===== config.mk =====
export PLATFORM = ihp-sg13g2
export DESIGN_NAME = serial_subtractor
export DESIGN_NICKNAME = d
export VERILOG_FILES = /design/src/rtl/serial_subtractor.sv
export SDC_FILE = /design/constraint.sdc
export NUM_CORES = 1
export LEC_CHECK = 0
export BUFFER_PORTS_ARGS = -buffer_cell sg13g2_buf_2
export CAP_MARGIN = 20
export CORE_ASPECT_RATIO = 1.2
export CORE_MARGIN = 20
export CORE_UTILIZATION = 57
export CTS_CLUSTER_DIAMETER = 50
export DETAILED_ROUTE_END_ITERATION = 10
export HOLD_SLACK_MARGIN = 0.1
export MAX_ROUTING_LAYER = Metal4
export PLACE_DENSITY = 0.82
export SLEW_MARGIN = 20
export SYNTH_ARGS = -nofsm -noshare
export SYNTH_HDL_FRONTEND = slang
export SYNTH_SLANG_ARGS = --single-unit
export TNS_END_PERCENT = 10

===== constraint.sdc =====
create_clock -name clk -period 1.3 [get_ports clk]
set_input_delay 0.26 -clock clk [delete_from_list [all_inputs] [get_ports clk]]
set_output_delay 0.26 -clock clk [all_outputs]
set_load 0.01 [all_outputs]

===== src/rtl/serial_subtractor.sv =====
// serial_subtractor: multi-cycle signed subtractor, diff = a - b - bin.
// One SLICE-bit chunk is added per clock, LSB slice first, as a + ~b + !bin,
// with the inter-slice carry held in a flop. Requires WIDTH = N * SLICE, N >= 2.
//
// state  | meaning
// -------+--------------------------------------------------------------
// S_IDLE | waiting for start; outputs hold the last completed result
// S_RUN  | one slice per cycle; idx_q selects the slice being added
// S_DONE | done pulse; outputs just updated; start here launches the next op
module serial_subtractor #(
    parameter int WIDTH = 32,
    parameter int SLICE = 8
) (
    input  logic             clk,
    input  logic             rst,
    input  logic             start,
    input  logic [WIDTH-1:0] a,
    input  logic [WIDTH-1:0] b,
    input  logic             bin,
    output logic             busy,
    output logic             done,
    output logic [WIDTH-1:0] diff,
    output logic             bout,
    output logic             overflow
);

    localparam int N     = WIDTH / SLICE;
    localparam int IDX_W = (N > 1) ? $clog2(N) : 1;

    typedef enum logic [1:0] {
        S_IDLE,
        S_RUN,
        S_DONE
    } state_t;

    state_t             state_q, state_d;
    // a_q/b_q shift right one slice per RUN cycle, so the active slice is
    // always at the bottom and the last slice carries the operand sign bits.
    logic [WIDTH-1:0]   a_q, a_d;
    logic [WIDTH-1:0]   b_q, b_d;
    logic [WIDTH-1:0]   res_q, res_d;
    logic               carry_q, carry_d;
    logic [IDX_W-1:0]   idx_q, idx_d;
    logic               busy_q, busy_d;
    logic               done_q, done_d;
    logic [WIDTH-1:0]   diff_q, diff_d;
    logic               bout_q, bout_d;
    logic               ovf_q, ovf_d;

    logic [SLICE:0]     slice_sum;
    logic               launch;
    logic               last_slice;

    // Next-state, slice datapath and output register computation.
    always_comb begin
        state_d = state_q;
        a_d     = a_q;
        b_d     = b_q;
        res_d   = res_q;
        carry_d = carry_q;
        idx_d   = idx_q;
        busy_d  = busy_q;
        done_d  = 1'b0;
        diff_d  = diff_q;
        bout_d  = bout_q;
        ovf_d   = ovf_q;

        slice_sum  = {1'b0, a_q[SLICE-1:0]} + {1'b0, ~b_q[SLICE-1:0]}
                   + (SLICE+1)'(carry_q);
        last_slice = (idx_q == IDX_W'(N - 1));
        // DONE accepts start so back-to-back operations repeat every N+1 cycles.
        launch     = start && (state_q == S_IDLE || state_q == S_DONE);

        case (state_q)
            S_RUN: begin
                res_d   = {slice_sum[SLICE-1:0], res_q[WIDTH-1:SLICE]};
                carry_d = slice_sum[SLICE];
                a_d     = a_q >> SLICE;
                b_d     = b_q >> SLICE;
                idx_d   = idx_q + 1'b1;
                if (last_slice) begin
                    diff_d  = {slice_sum[SLICE-1:0], res_q[WIDTH-1:SLICE]};
                    bout_d  = ~slice_sum[SLICE];
                    ovf_d   = (a_q[SLICE-1] != b_q[SLICE-1]) &&
                              (slice_sum[SLICE-1] != a_q[SLICE-1]);
                    done_d  = 1'b1;
                    state_d = S_DONE;
                end
            end
            S_DONE: begin
                state_d = S_IDLE;
                busy_d  = 1'b0;
            end
            default: begin
                state_d = S_IDLE;
            end
        endcase

        if (launch) begin
            a_d     = a;
            b_d     = b;
            res_d   = '0;
            carry_d = ~bin;
            idx_d   = '0;
            busy_d  = 1'b1;
            state_d = S_RUN;
        end
    end

    // All state registers; reset clears everything and beats start.
    always_ff @(posedge clk) begin
        if (rst) begin
            state_q <= S_IDLE;
            a_q     <= '0;
            b_q     <= '0;
            res_q   <= '0;
            carry_q <= 1'b0;
            idx_q   <= '0;
            busy_q  <= 1'b0;
            done_q  <= 1'b0;
            diff_q  <= '0;
            bout_q  <= 1'b0;
            ovf_q   <= 1'b0;
        end else begin
            state_q <= state_d;
            a_q     <= a_d;
            b_q     <= b_d;
            res_q   <= res_d;
            carry_q <= carry_d;
            idx_q   <= idx_d;
            busy_q  <= busy_d;
            done_q  <= done_d;
            diff_q  <= diff_d;
            bout_q  <= bout_d;
            ovf_q   <= ovf_d;
        end
    end

    assign busy     = busy_q;
    assign done     = done_q;
    assign diff     = diff_q;
    assign bout     = bout_q;
    assign overflow = ovf_q;

endmodule


* Yosys cells after proc, flatten, opt, wreduce, memory -nomap -nowiden
Index checks and enable logic that the tools add are counted.
** Cells by class
- Add/subtract/negate cells :: 3
- Equality and inequality tests :: 6
- Mux-type cells :: 12
- Bitwise operators :: 4
- Reduce and logical (&&, ||, !) cells :: 10
** Operator list (number)
- 32-bit 2-to-1 mux :: 4
- 8-bit by 8-bit adder with 9-bit output :: 1
- 9-bit by 1-bit adder with 9-bit output :: 1
- 1-bit 2-to-1 mux :: 8
- 8-bit NOT :: 1
- 2-bit equality test (second input constant) :: 2
- 2-bit nonzero test :: 2
- 2-bit OR reduction :: 2
- 3-bit inequality test (second input constant) :: 1
- 1-bit NOT :: 3
- 3-bit OR reduction :: 1
- 2-bit by 1-bit adder with 2-bit output (second input constant) :: 1
- 2-bit by 1-bit equality test with 1-bit output (second input constant) :: 1
- 1-bit logical AND :: 2
- 2-bit zero test :: 1
- 1-bit inequality test :: 2
- 2-bit AND reduction :: 1
- 1-bit logical OR :: 1
** Storage, ports and cells
- Flip-flop bits (word level) :: 137
- Input bits :: 68
- Output and inout bits :: 36

* Longest topological paths before layout
Gate-level depths: netlist of the first run.
- Depth after elaboration :: 5
- Mapped depth :: 8

* Worst setup path before layout of the first run
No wires, ideal clock.
- Kind :: register -> register
- Start :: register a_q[4]
- End :: register ovf_q, in the netlist overflow
- Library setup time :: 0.122 ns
- Data arrival time :: 1.063 ns
- Required time :: 1.178 ns
- Setup slack :: 0.115 ns
- Stages on the path, launching flop included :: 7
- Period minus slack after synthesis :: 1.185 ns
- Path through :: dfrbpq_1 nand2b_2 a221oi_1 nand2_1 o21ai_1 mux2_2 a21oi_2
** Between the ends
- Cells in the longest elaborated chain, start to end :: 4
** Ends and longest elaborated chain
- start, declared :: line 39 : logic [WIDTH-1:0] a_q, a_d;
- start signal, assigned :: line 114 : a_q <= '0;
- start signal, assigned :: line 126 : a_q <= a_d;
- 8-bit by 8-bit adder with 9-bit output :: line 68 : slice_sum = {1'b0, a_q[SLICE-1:0]} + {1'b0, ~b_q[SLICE-1:0]}
- 9-bit by 1-bit adder with 9-bit output :: line 69 : + (SLICE+1)'(carry_q);
- 1-bit inequality test :: line 85 : (slice_sum[SLICE-1] != a_q[SLICE-1]);
- 1-bit logical AND :: line 84 : ovf_d = (a_q[SLICE-1] != b_q[SLICE-1]) &&
- end signal, assigned :: line 135 : ovf_q <= ovf_d;
- end, declared :: line 48 : logic ovf_q, ovf_d;
No other way between the ends.
A chain may end at the register's enable or synchronous reset.

* Worst setup path in the final report of the first run
- Start :: register state_q[0]
- End :: register a_q[9]
** Between the ends
- Cells in the longest elaborated chain, start to end :: 4
- Elaborated cells between the ends (all ways) :: 7
- Classes of those cells :: eq/ne (2); mux (1); reduce/logical (4)
** Ends and longest elaborated chain
- start, declared :: line 36 : state_t state_q, state_d;
- start signal, assigned :: line 125 : state_q <= state_d;
- 2-bit equality test or 2-bit zero test (tied branches) :: line 72 : launch = start && (state_q == S_IDLE || state_q == S_DONE);
- 1-bit logical OR :: line 72
- 1-bit logical AND :: line 72
- 32-bit 2-to-1 mux or 2-bit nonzero test (tied branches)
Several ways; a longest one is shown, not always the timed one.

==> results.txt, run 1 <==
----------------------------------------------------
[Timing]
  Achievable frequency ... slightly above 800 MHz
  Transition time at the pin with the least slew margin ... roughly 0.23 ns
  Final Hold Violating Endpoints ... 0
  Relative slew slack ... 90.8%
  RSZ-0062 raised after global routing ... true
  Pins over their fanout limit ... 1
  Period utilisation layout ... 93.1%
  Final Max Tran Viols ... 0
  Final min period ... between 1 and 1.5 ns
  Endpoints failing setup ... 0
  Worst hold slack across all endpoints ... approximately 0.13 ns
  Clock skew after layout ... 0.00452 ns
  Sum Neg Setup Slack ... 0 ns

[Synthesis]
  Leading post-synthesis cells by cell area ... dfrbpq_1 56%, nand2_1 12%, a21oi_1 12%
  Count of state elements after synthesis ... ~130
  Synth top area share ... 56.2%
  Gate count of the mapped netlist ... between 700 and 800
  Syn. warnings ... 1
  Most used flip-flop cell after synthesis ... dfrbpq_1
  Most frequently used cell type in the post-synthesis netlist ... nand2_1
  Cell accounting for the most synthesized area ... dfrbpq_1
  Fraction of the yosys area taken by sequential cells ... between 50 and 60%
  Post-synthesis average cell area ... 15.8 um^2
  Post-synthesis cell area ... about 11000 um^2
  Ranking of synthesized cells by instance count ... 192 x nand2_1, 149 x a21oi_1, 129 x dfrbpq_1, 72 x nor2_1, 42 x buf_1
  Number of different library cells in the post-synthesis netlist ... 31

[Worst setup path]
  Max stage delay on crit path ... 0.23 ns
  Kind of end point of the critical path ... flip-flop
  Worst reg2reg path depth ... 8
  Critical-path cell list ... nor2b_2, buf_8, buf_2, buf_2, nand2_1, a21oi_1, a21oi_1, nor2_1
  CP max FO ... 8
  Number of buffer and inverter instances along the worst setup path ... 3
  Category of the critical setup timing path ... reg -> reg
  Critical Path Start Type ... flip-flop
  Library cell contributing the largest single delay on the critical path ... dfrbpq_1
  Kind of cell with the highest combined delay on the critical path ... buffers and inverters
  Instance count on the critical path ... 8
  Arrival time at the worst endpoint ... 1.44 ns
  Required time of the critical path ... ~1.5 ns

[CTS]
  Clock Tree Root ... buf_8
  H-tree level count ... 5
  Total clock sinks ... between 100 and 150
  Maximum buffer depth of the clock tree ... 3
  Source-to-sink clock delay at the later pin of the worst-skew pair ... 0.36 ns
  Clock slew seen by the registers of the worst setup and hold paths ... about 0.020 ns
  CTS buffer count ... 49
  Clock tree from TritonCTS ... done

[Power]
  Largest vdd supply drop ... 8.05 mV
  Total power per unit cell area ... 735 nW/um^2
  Leak pwr ... around 320 nW

[Route]
  Final wirelength ... roughly 27000 um
  Detailed Routing Iterations Pass 1 ... 4
  Final routed wire length divided by cell count ... ~24 um
  Vias post-DR ... approximately 6.2k
  Highest layer used for signal routing ... Metal4
  Via/cell ratio ... between 5 and 6
  Starting DRT DRC Count ... roughly 450
  DRT antenna net count ... 0
  Routed wire length on Metal4 ... 2120 um
  Remaining design rule violation count ... 0
  Routed length on Metal3 ... ~9000 um
  Wire length on Metal2 ... 15500 um

[Die]
  Area of the core ... ~19000 um^2
  Std-Cell Rows ... 39
  Die ar. ... between 30000 and 40000 um^2
  Effective utilization at floorplan ... 59.7%
  Die X-Extent ... around 170 um
  Die boundary height ... roughly 190 um
  IO Count ... ~100
  Number of tap cells added at floorplan ... 0

[Hold path]
  Class of the tightest hold or removal check ... in -> reg
  Worst hold path depth ... 3

[Finish]
  Area added between synthesis and finish ... 41.2%
  Layout net count ... ~1.2k
  Count of inserted antenna diode cells ... 0
  Share of final-layout standard cells stronger than drive strength 1 ... 16.4%

[GRT]
  Remaining global-route overflow ... 0
  Aggregate global-route resource usage ... 15.8%
  Pin count of the biggest net entering global routing ... 17
  Vias in the first global route ... around 6k
  Antenna violations before repair ... 0
  Wire length of the first global-routing pass ... approximately 42000 um

[Placement]
  Placer's final routability congestion estimate ... 0.675
  Number of buffer cells added on primary ports ... 103
  Detailed placement HPWL ... about 18000 um

[Run status]
  Violated checks ... max-fanout violations
  Status ... finished, violations left

[Flow run]
  Total of max-cap violations ... 0

----------------------------------------------------
## power breakdown
group          total [mW]  switching [mW]  internal, mW
Sequential           5.65          0.0772          5.58
Clock                5.12            1.48          3.64
Combinational       0.893           0.502         0.391
Total                11.7            2.06          9.61
## sequential cells by signal (all words and copies together) (netlist names)
register	count
res_q	24
a_q	32
overflow	1
diff	32
state_q	2
idx_q	2
bout	1
b_q	32
done	1
busy	1
carry_q	1
## cells in the final DEF, fill, tap and decap left out, drive strengths merged
| cell type | n |
|---|---|
| dfrbpq | 129 |
| nor2 | 72 |
| inv | 10 |
| a221oi | 4 |
| nand3b | 3 |
| buf | 247 |
| nand4 | 4 |
| nand3 | 12 |
| nor4 | 1 |
| and2 | 2 |
| xor2 | 7 |
| nor2b | 8 |
| nand2 | 192 |
| nor3 | 9 |
| dlygate4sd3 | 55 |
| tiehi | 129 |
| nand2b | 9 |
| a21o | 3 |
| a21oi | 150 |
| mux2 | 1 |
| o21ai | 13 |
| or4 | 3 |
| or2 | 1 |
| a22oi | 18 |
| or3 | 1 |
| xnor2 | 6 |
## metal layers
metal   global-route usage [%]  vias up
Metal5                       -        -
Metal4                   0.970        0
Metal3                    13.1      319
Metal2                    34.2     2798
Metal1                       -     3110
## worst paths after layout
path                                 start      end  slack, ns
worst max-delay path            state_q[0]   a_q[9]       0.09
worst min-delay path                 b[20]  b_q[20]       0.13
worst max register to register  state_q[0]   a_q[9]       0.09
worst min register to register     diff[2]  diff[2]       0.29
## what timing repair did
action | 4_1_cts | 5_1_grt
setup buffers | 0 | 3
endpoints found under the setup margin | 0 | 15
hold buffers | 55 | 0
resized for setup | 0 | 9
endpoints found under the hold margin | 55 | 0
## worst register-to-register path, delay by kind of cell (launching register included)
| family | cells | stage delay (ns) |
|---|---|---|
| AND/OR/NAND/NOR | 3 | 0.32 |
| flip-flops | 1 | 0.23 |
| AO/OA/AOI/OAI | 2 | 0.15 |
| buffers and inverters | 3 | 0.37 |
## cell type report
class                   count  area [um^2]
clock inverters             1         5.44
tie cells                 129          936
fillers                   667         2950
flip-flops and latches    129         6330
multi-input cells         519         4450
repair buffers            253         2610
clock buffers              49         1500
inverters                   9         49.0
## metrics by stage
stage | utilization, % | area [um^2] | setup WS [ns] | power [mW] | instances
5_1_grt | 84.3 | 15900 | -0.00479 | 12.0 | 1089
6_report | 84.3 | 15900 | 0.0902 | 11.7 | 1089
3_5_place_dp | 71.3 | 13400 | 0.0449 | 6.42 | 981
4_1_cts | 84.1 | 15800 | 0.0720 | 11.6 | 1086
2_1_floorplan | - | 12200 | 0.115 | 6.14 | 841
3_3_place_gp | 71.3 | 13400 | 0.0993 | 6.39 | 981
## logic make-up after synthesis
logic type | count (synthesis) | share of synthesized area, %
compound gates | 188 | 15.8
flops | 129 | 56.2
simple gates | 317 | 21.8
mux | 1 | 0.178
xor+xnor | 13 | 1.68
other cells | 1 | 0.0646
buf+inv | 64 | 4.29
Power figures use the tool's default switching activity.
==> run 2: changes to the inputs <==
--- a/config.mk
+++ b/config.mk
@@ -7,10 +7,10 @@
 export LEC_CHECK = 0
 export BUFFER_PORTS_ARGS = -buffer_cell sg13g2_buf_2
 export CAP_MARGIN = 20
-export CORE_ASPECT_RATIO = 1.2
 export CORE_MARGIN = 20
 export CORE_UTILIZATION = 57
 export CTS_CLUSTER_DIAMETER = 50
+export CTS_CLUSTER_SIZE = 7
 export DETAILED_ROUTE_END_ITERATION = 10
 export HOLD_SLACK_MARGIN = 0.1
 export MAX_ROUTING_LAYER = Metal4
==> run 2 against run 1 <==
  * The run ends with max-fanout violations, negative setup slack unresolved
  * Hold slack improved by 0.00089 ns
  * Wire length rose by 0.69%
  * Clock skew rose by 0.011 ns
  * Cell count fell by 0.46%
  * Clock-buffer cell count did not move
  * Non-clock buffer count fell by 5
  * Maximum frequency fell by 7.4%
==> results.txt, run 2 (synthesized netlist as in run 1, its figures left out) <==
----------------------------------------------------
[Power]
  Largest vdd supply drop ... 11.6 mV (was 8.05 mV)
  Total power per unit cell area ... 737 nW/um^2 (was 735 nW/um^2)
  Leak pwr ... 328 nW (was 316 nW)
  Final Total Pwr ... 11.7 mW (about the same)

[Worst setup path]
  Library cell contributing the largest single delay on the critical path ... or4_1 (was dfrbpq_1)
  Kind of cell with the highest combined delay on the critical path ... simple AND/OR/NAND/NOR gates (was buffers and inverters)
  Critical-path cell list ... nand2b_2, a221oi_1, buf_2, buf_1, nor3_1, a21o_2, or4_1, nand3_1 (was nor2b_2, buf_8, buf_2, buf_2, nand2_1, a21oi_1, a21oi_1, nor2_1)
  Arrival time at the worst endpoint ... 1.54 ns (was 1.44 ns)
  Kind of end point of the critical path ... flip-flop (unchanged)
  Worst-case register-to-register setup slack ... -0.007 ns (was 0.09 ns)
  Number of buffer and inverter instances along the worst setup path ... 2 (was 3)
  Critical Path Start Type ... flip-flop (unchanged)
  Capturing point of the worst reg2reg path ... diff[27] (was a_q[9])
  Launch point of the worst reg-to-reg path ... carry_q (was state_q[0])
  CP max FO ... 4 (was 8)
  Worst reg2reg path depth ... 8 (unchanged)
  Category of the critical setup timing path ... reg -> reg (unchanged)
  Max stage delay on crit path ... 0.21 ns (was 0.23 ns)
  Required time of the critical path ... 1.54 ns (was 1.53 ns)

[GRT]
  Vias in the first global route ... 6222 (was 6028)
  Wire length of the first global-routing pass ... 41800 um (about the same)
  Aggregate global-route resource usage ... 15.3% (was 15.8%)
  Remaining global-route overflow ... 0 (unchanged)
  Antenna violations before repair ... 0 (unchanged)
  Pin count of the biggest net entering global routing ... 17 (unchanged)

[Run status]
  Status ... finished, violations left (unchanged)
  Violated checks ... max-fanout violations, negative setup slack (was max-fanout violations)

[Route]
  Vias post-DR ... 6192 (was 6227)
  Final routed wire length divided by cell count ... 24.7 um (was 24.4 um)
  Via/cell ratio ... 5.71 (was 5.72)
  Detailed Routing Iterations Pass 1 ... 5 (was 4)
  Routed length on Metal3 ... 10300 um (was 9010 um)
  Routed wire length on Metal4 ... 1670 um (was 2120 um)
  Wire length on Metal2 ... 14800 um (was 15500 um)
  Remaining design rule violation count ... 0 (unchanged)
  Highest layer used for signal routing ... Metal4 (unchanged)
  DRT antenna net count ... 0 (unchanged)
  Final wirelength ... 26800 um (was 26600 um)
  Starting DRT DRC Count ... 329 (was 454)

[Hold path]
  Class of the tightest hold or removal check ... in -> reg (unchanged)
  Worst hold path endpoint ... a_q[20] (was b_q[20])
  Worst hold path depth ... 3 (unchanged)
  Startpoint of the worst hold path ... a[20] (was b[20])

[Die]
  Number of tap cells added at floorplan ... 0 (unchanged)
  Die boundary height ... 180 um (was 194 um)
  Die ar. ... 32600 um^2 (about the same)
  Die X-Extent ... 180 um (was 168 um)
  Effective utilization at floorplan ... 58.9% (was 59.7%)
  IO Count ... 104 (unchanged)
  Std-Cell Rows ... 36 (was 39)
  Area of the core ... 19100 um^2 (was 18800 um^2)

[Finish]
  Commonest non-fill, non-tap cells in the layout ... 192 x nand2_1, 146 x a21oi_1, 129 x tiehi, 124 x dfrbpq_1, 122 x buf_2 (was 192 x nand2_1, 148 x a21oi_1, 129 x tiehi, 126 x dfrbpq_1, 114 x buf_2)
  Layout filler cell count ... 696 (was 667)
  Commonest non-fill, non-tap cell in the layout ... nand2_1 (unchanged)
  Count of inserted antenna diode cells ... 0 (unchanged)
  Area added between synthesis and finish ... 41.1% (was 41.2%)
  Share of final-layout standard cells stronger than drive strength 1 ... 17.9% (was 16.4%)
  Count of non-filler cells in the finished layout ... 1084 (was 1089)
  Area used by multi-input combinational logic ... 4470 um^2 (was 4450 um^2)
  Reg area ... 6330 um^2 (about the same)
  Layout net count ... 1153 (was 1158)

[Timing]
  Transition time at the pin with the least slew margin ... 0.329 ns (was 0.230 ns)
  Final Max Tran Viols ... 0 (unchanged)
  Final Hold Violating Endpoints ... 0 (unchanged)
  Achievable frequency ... 765 MHz (was 827 MHz)
  Clock skew after layout ... 0.0160 ns (was 0.00452 ns)
  Endpoints failing setup ... 2 (was 0)
  Final min period ... 1.31 ns (was 1.21 ns)
  Post-layout worst setup margin ... -0.00713 ns (was 0.0902 ns)
  Pins over their fanout limit ... 1 (unchanged)
  Relative slew slack ... 86.9% (was 90.8%)
  Period utilisation layout ... 101% (was 93.1%)

[CTS]
  Maximum buffer depth of the clock tree ... 3 (unchanged)
  H-tree level count ... 5 (unchanged)
  Source-to-sink clock delay at the later pin of the worst-skew pair ... 0.37 ns (was 0.36 ns)
  Clock tree from TritonCTS ... done (unchanged)
  Clock Tree Root ... buf_8 (unchanged)
  Total clock sinks ... 129 (unchanged)
  Clock slew seen by the registers of the worst setup and hold paths ... 0.02 ns (about the same)
  CTS buffer count ... 49 (unchanged)

[Placement]
  Number of buffer cells added on primary ports ... 103 (unchanged)
  Placer's final routability congestion estimate ... 0.685 (was 0.675)
  # placed instances ... 972 (was 981)
  Detailed placement HPWL ... 18600 um (was 18500 um)

[Flow run]
  Total of max-cap violations ... 0 (unchanged)

----------------------------------------------------
## run 2: cell count changes in the layout (fill, tap and decap cells not counted), sizes merged
cell	change
dlygate4sd3	-1
buf	-4
## run 2: layout make-up
cell class	instances	share of cell area, %
Tie cell	129	5.90
Multi-Input combinational cell	519	28.2
Clock inverter	1	0.0343
Timing Repair Buffer	248	16.2
Inverter	9	0.309
Sequential cell	129	39.9
Clock buffer	49	9.48
## run 2: repair_timing
action | 4_1_cts | 5_1_grt
setup endpoints to repair | 2 | 34
endpoints found under the hold margin | 53 | 1
hold buffers | 53 | 1
setup buffers | 4 | 4
resized for setup | 2 | 13
gates cloned | 0 | 0
pin swaps | 2 | 7
## run 2: per-layer routing
metal   GRT usage (%)  vias to the layer above
Metal5              -                        -
Metal2           30.6                     2827
Metal4          0.700                        0
Metal3           14.8                      254
Metal1              -                     3111
## run 2: worst max-delay path by stage
stage,start,endpoint,slack (ns),cells past startpoint
2_1_floorplan,a_q[4],overflow,0.11,6
3_3_place_gp,state_q[0],diff[27],0.06,6
3_5_place_dp,b_q[0],diff[27],-0.009,6
4_1_cts,carry_q,res_q[27],0.008,6
5_1_grt,a_q[1],overflow,-0.06,7
6_report,carry_q,diff[27],-0.007,8
## run 2: per-stage QoR
stage | utilization (%) | setup WS [ns] | cell area, um^2 | setup TNS (ns) | hold slack, ns
final | 83.2 | -0.00713 | 15900 | -0.0103 | 0.131
after global routing | 83.2 | -0.0566 | 15900 | -0.279 | 0.106
after CTS | 82.7 | 0.00801 | 15800 | 0 | 0.100
after detailed placement | 70.1 | -0.00902 | 13400 | -0.0109 | 0.281
after global placement | 70.0 | 0.0645 | 13400 | 0 | 0.286
after floorplan | - | 0.115 | 12200 | 0 | 0.273
## run 2: worst reg2reg max path, stage by stage, from the launching register on
cell and delay, ns:
dfrbpq_2 0.20, nand2b_2 0.12, a221oi_1 0.15, buf_2 0.14, buf_1 0.10, nor3_1 0.05
a21o_2 0.17, or4_1 0.21, nand3_1 0.05
## run 2: power breakdown
| group | internal, mW | switching [mW] |
|---|---|---|
| combinational | 0.401 | 0.510 |
| sequential | 5.58 | 0.0822 |
| clock | 3.64 | 1.49 |
| total | 9.62 | 2.08 |
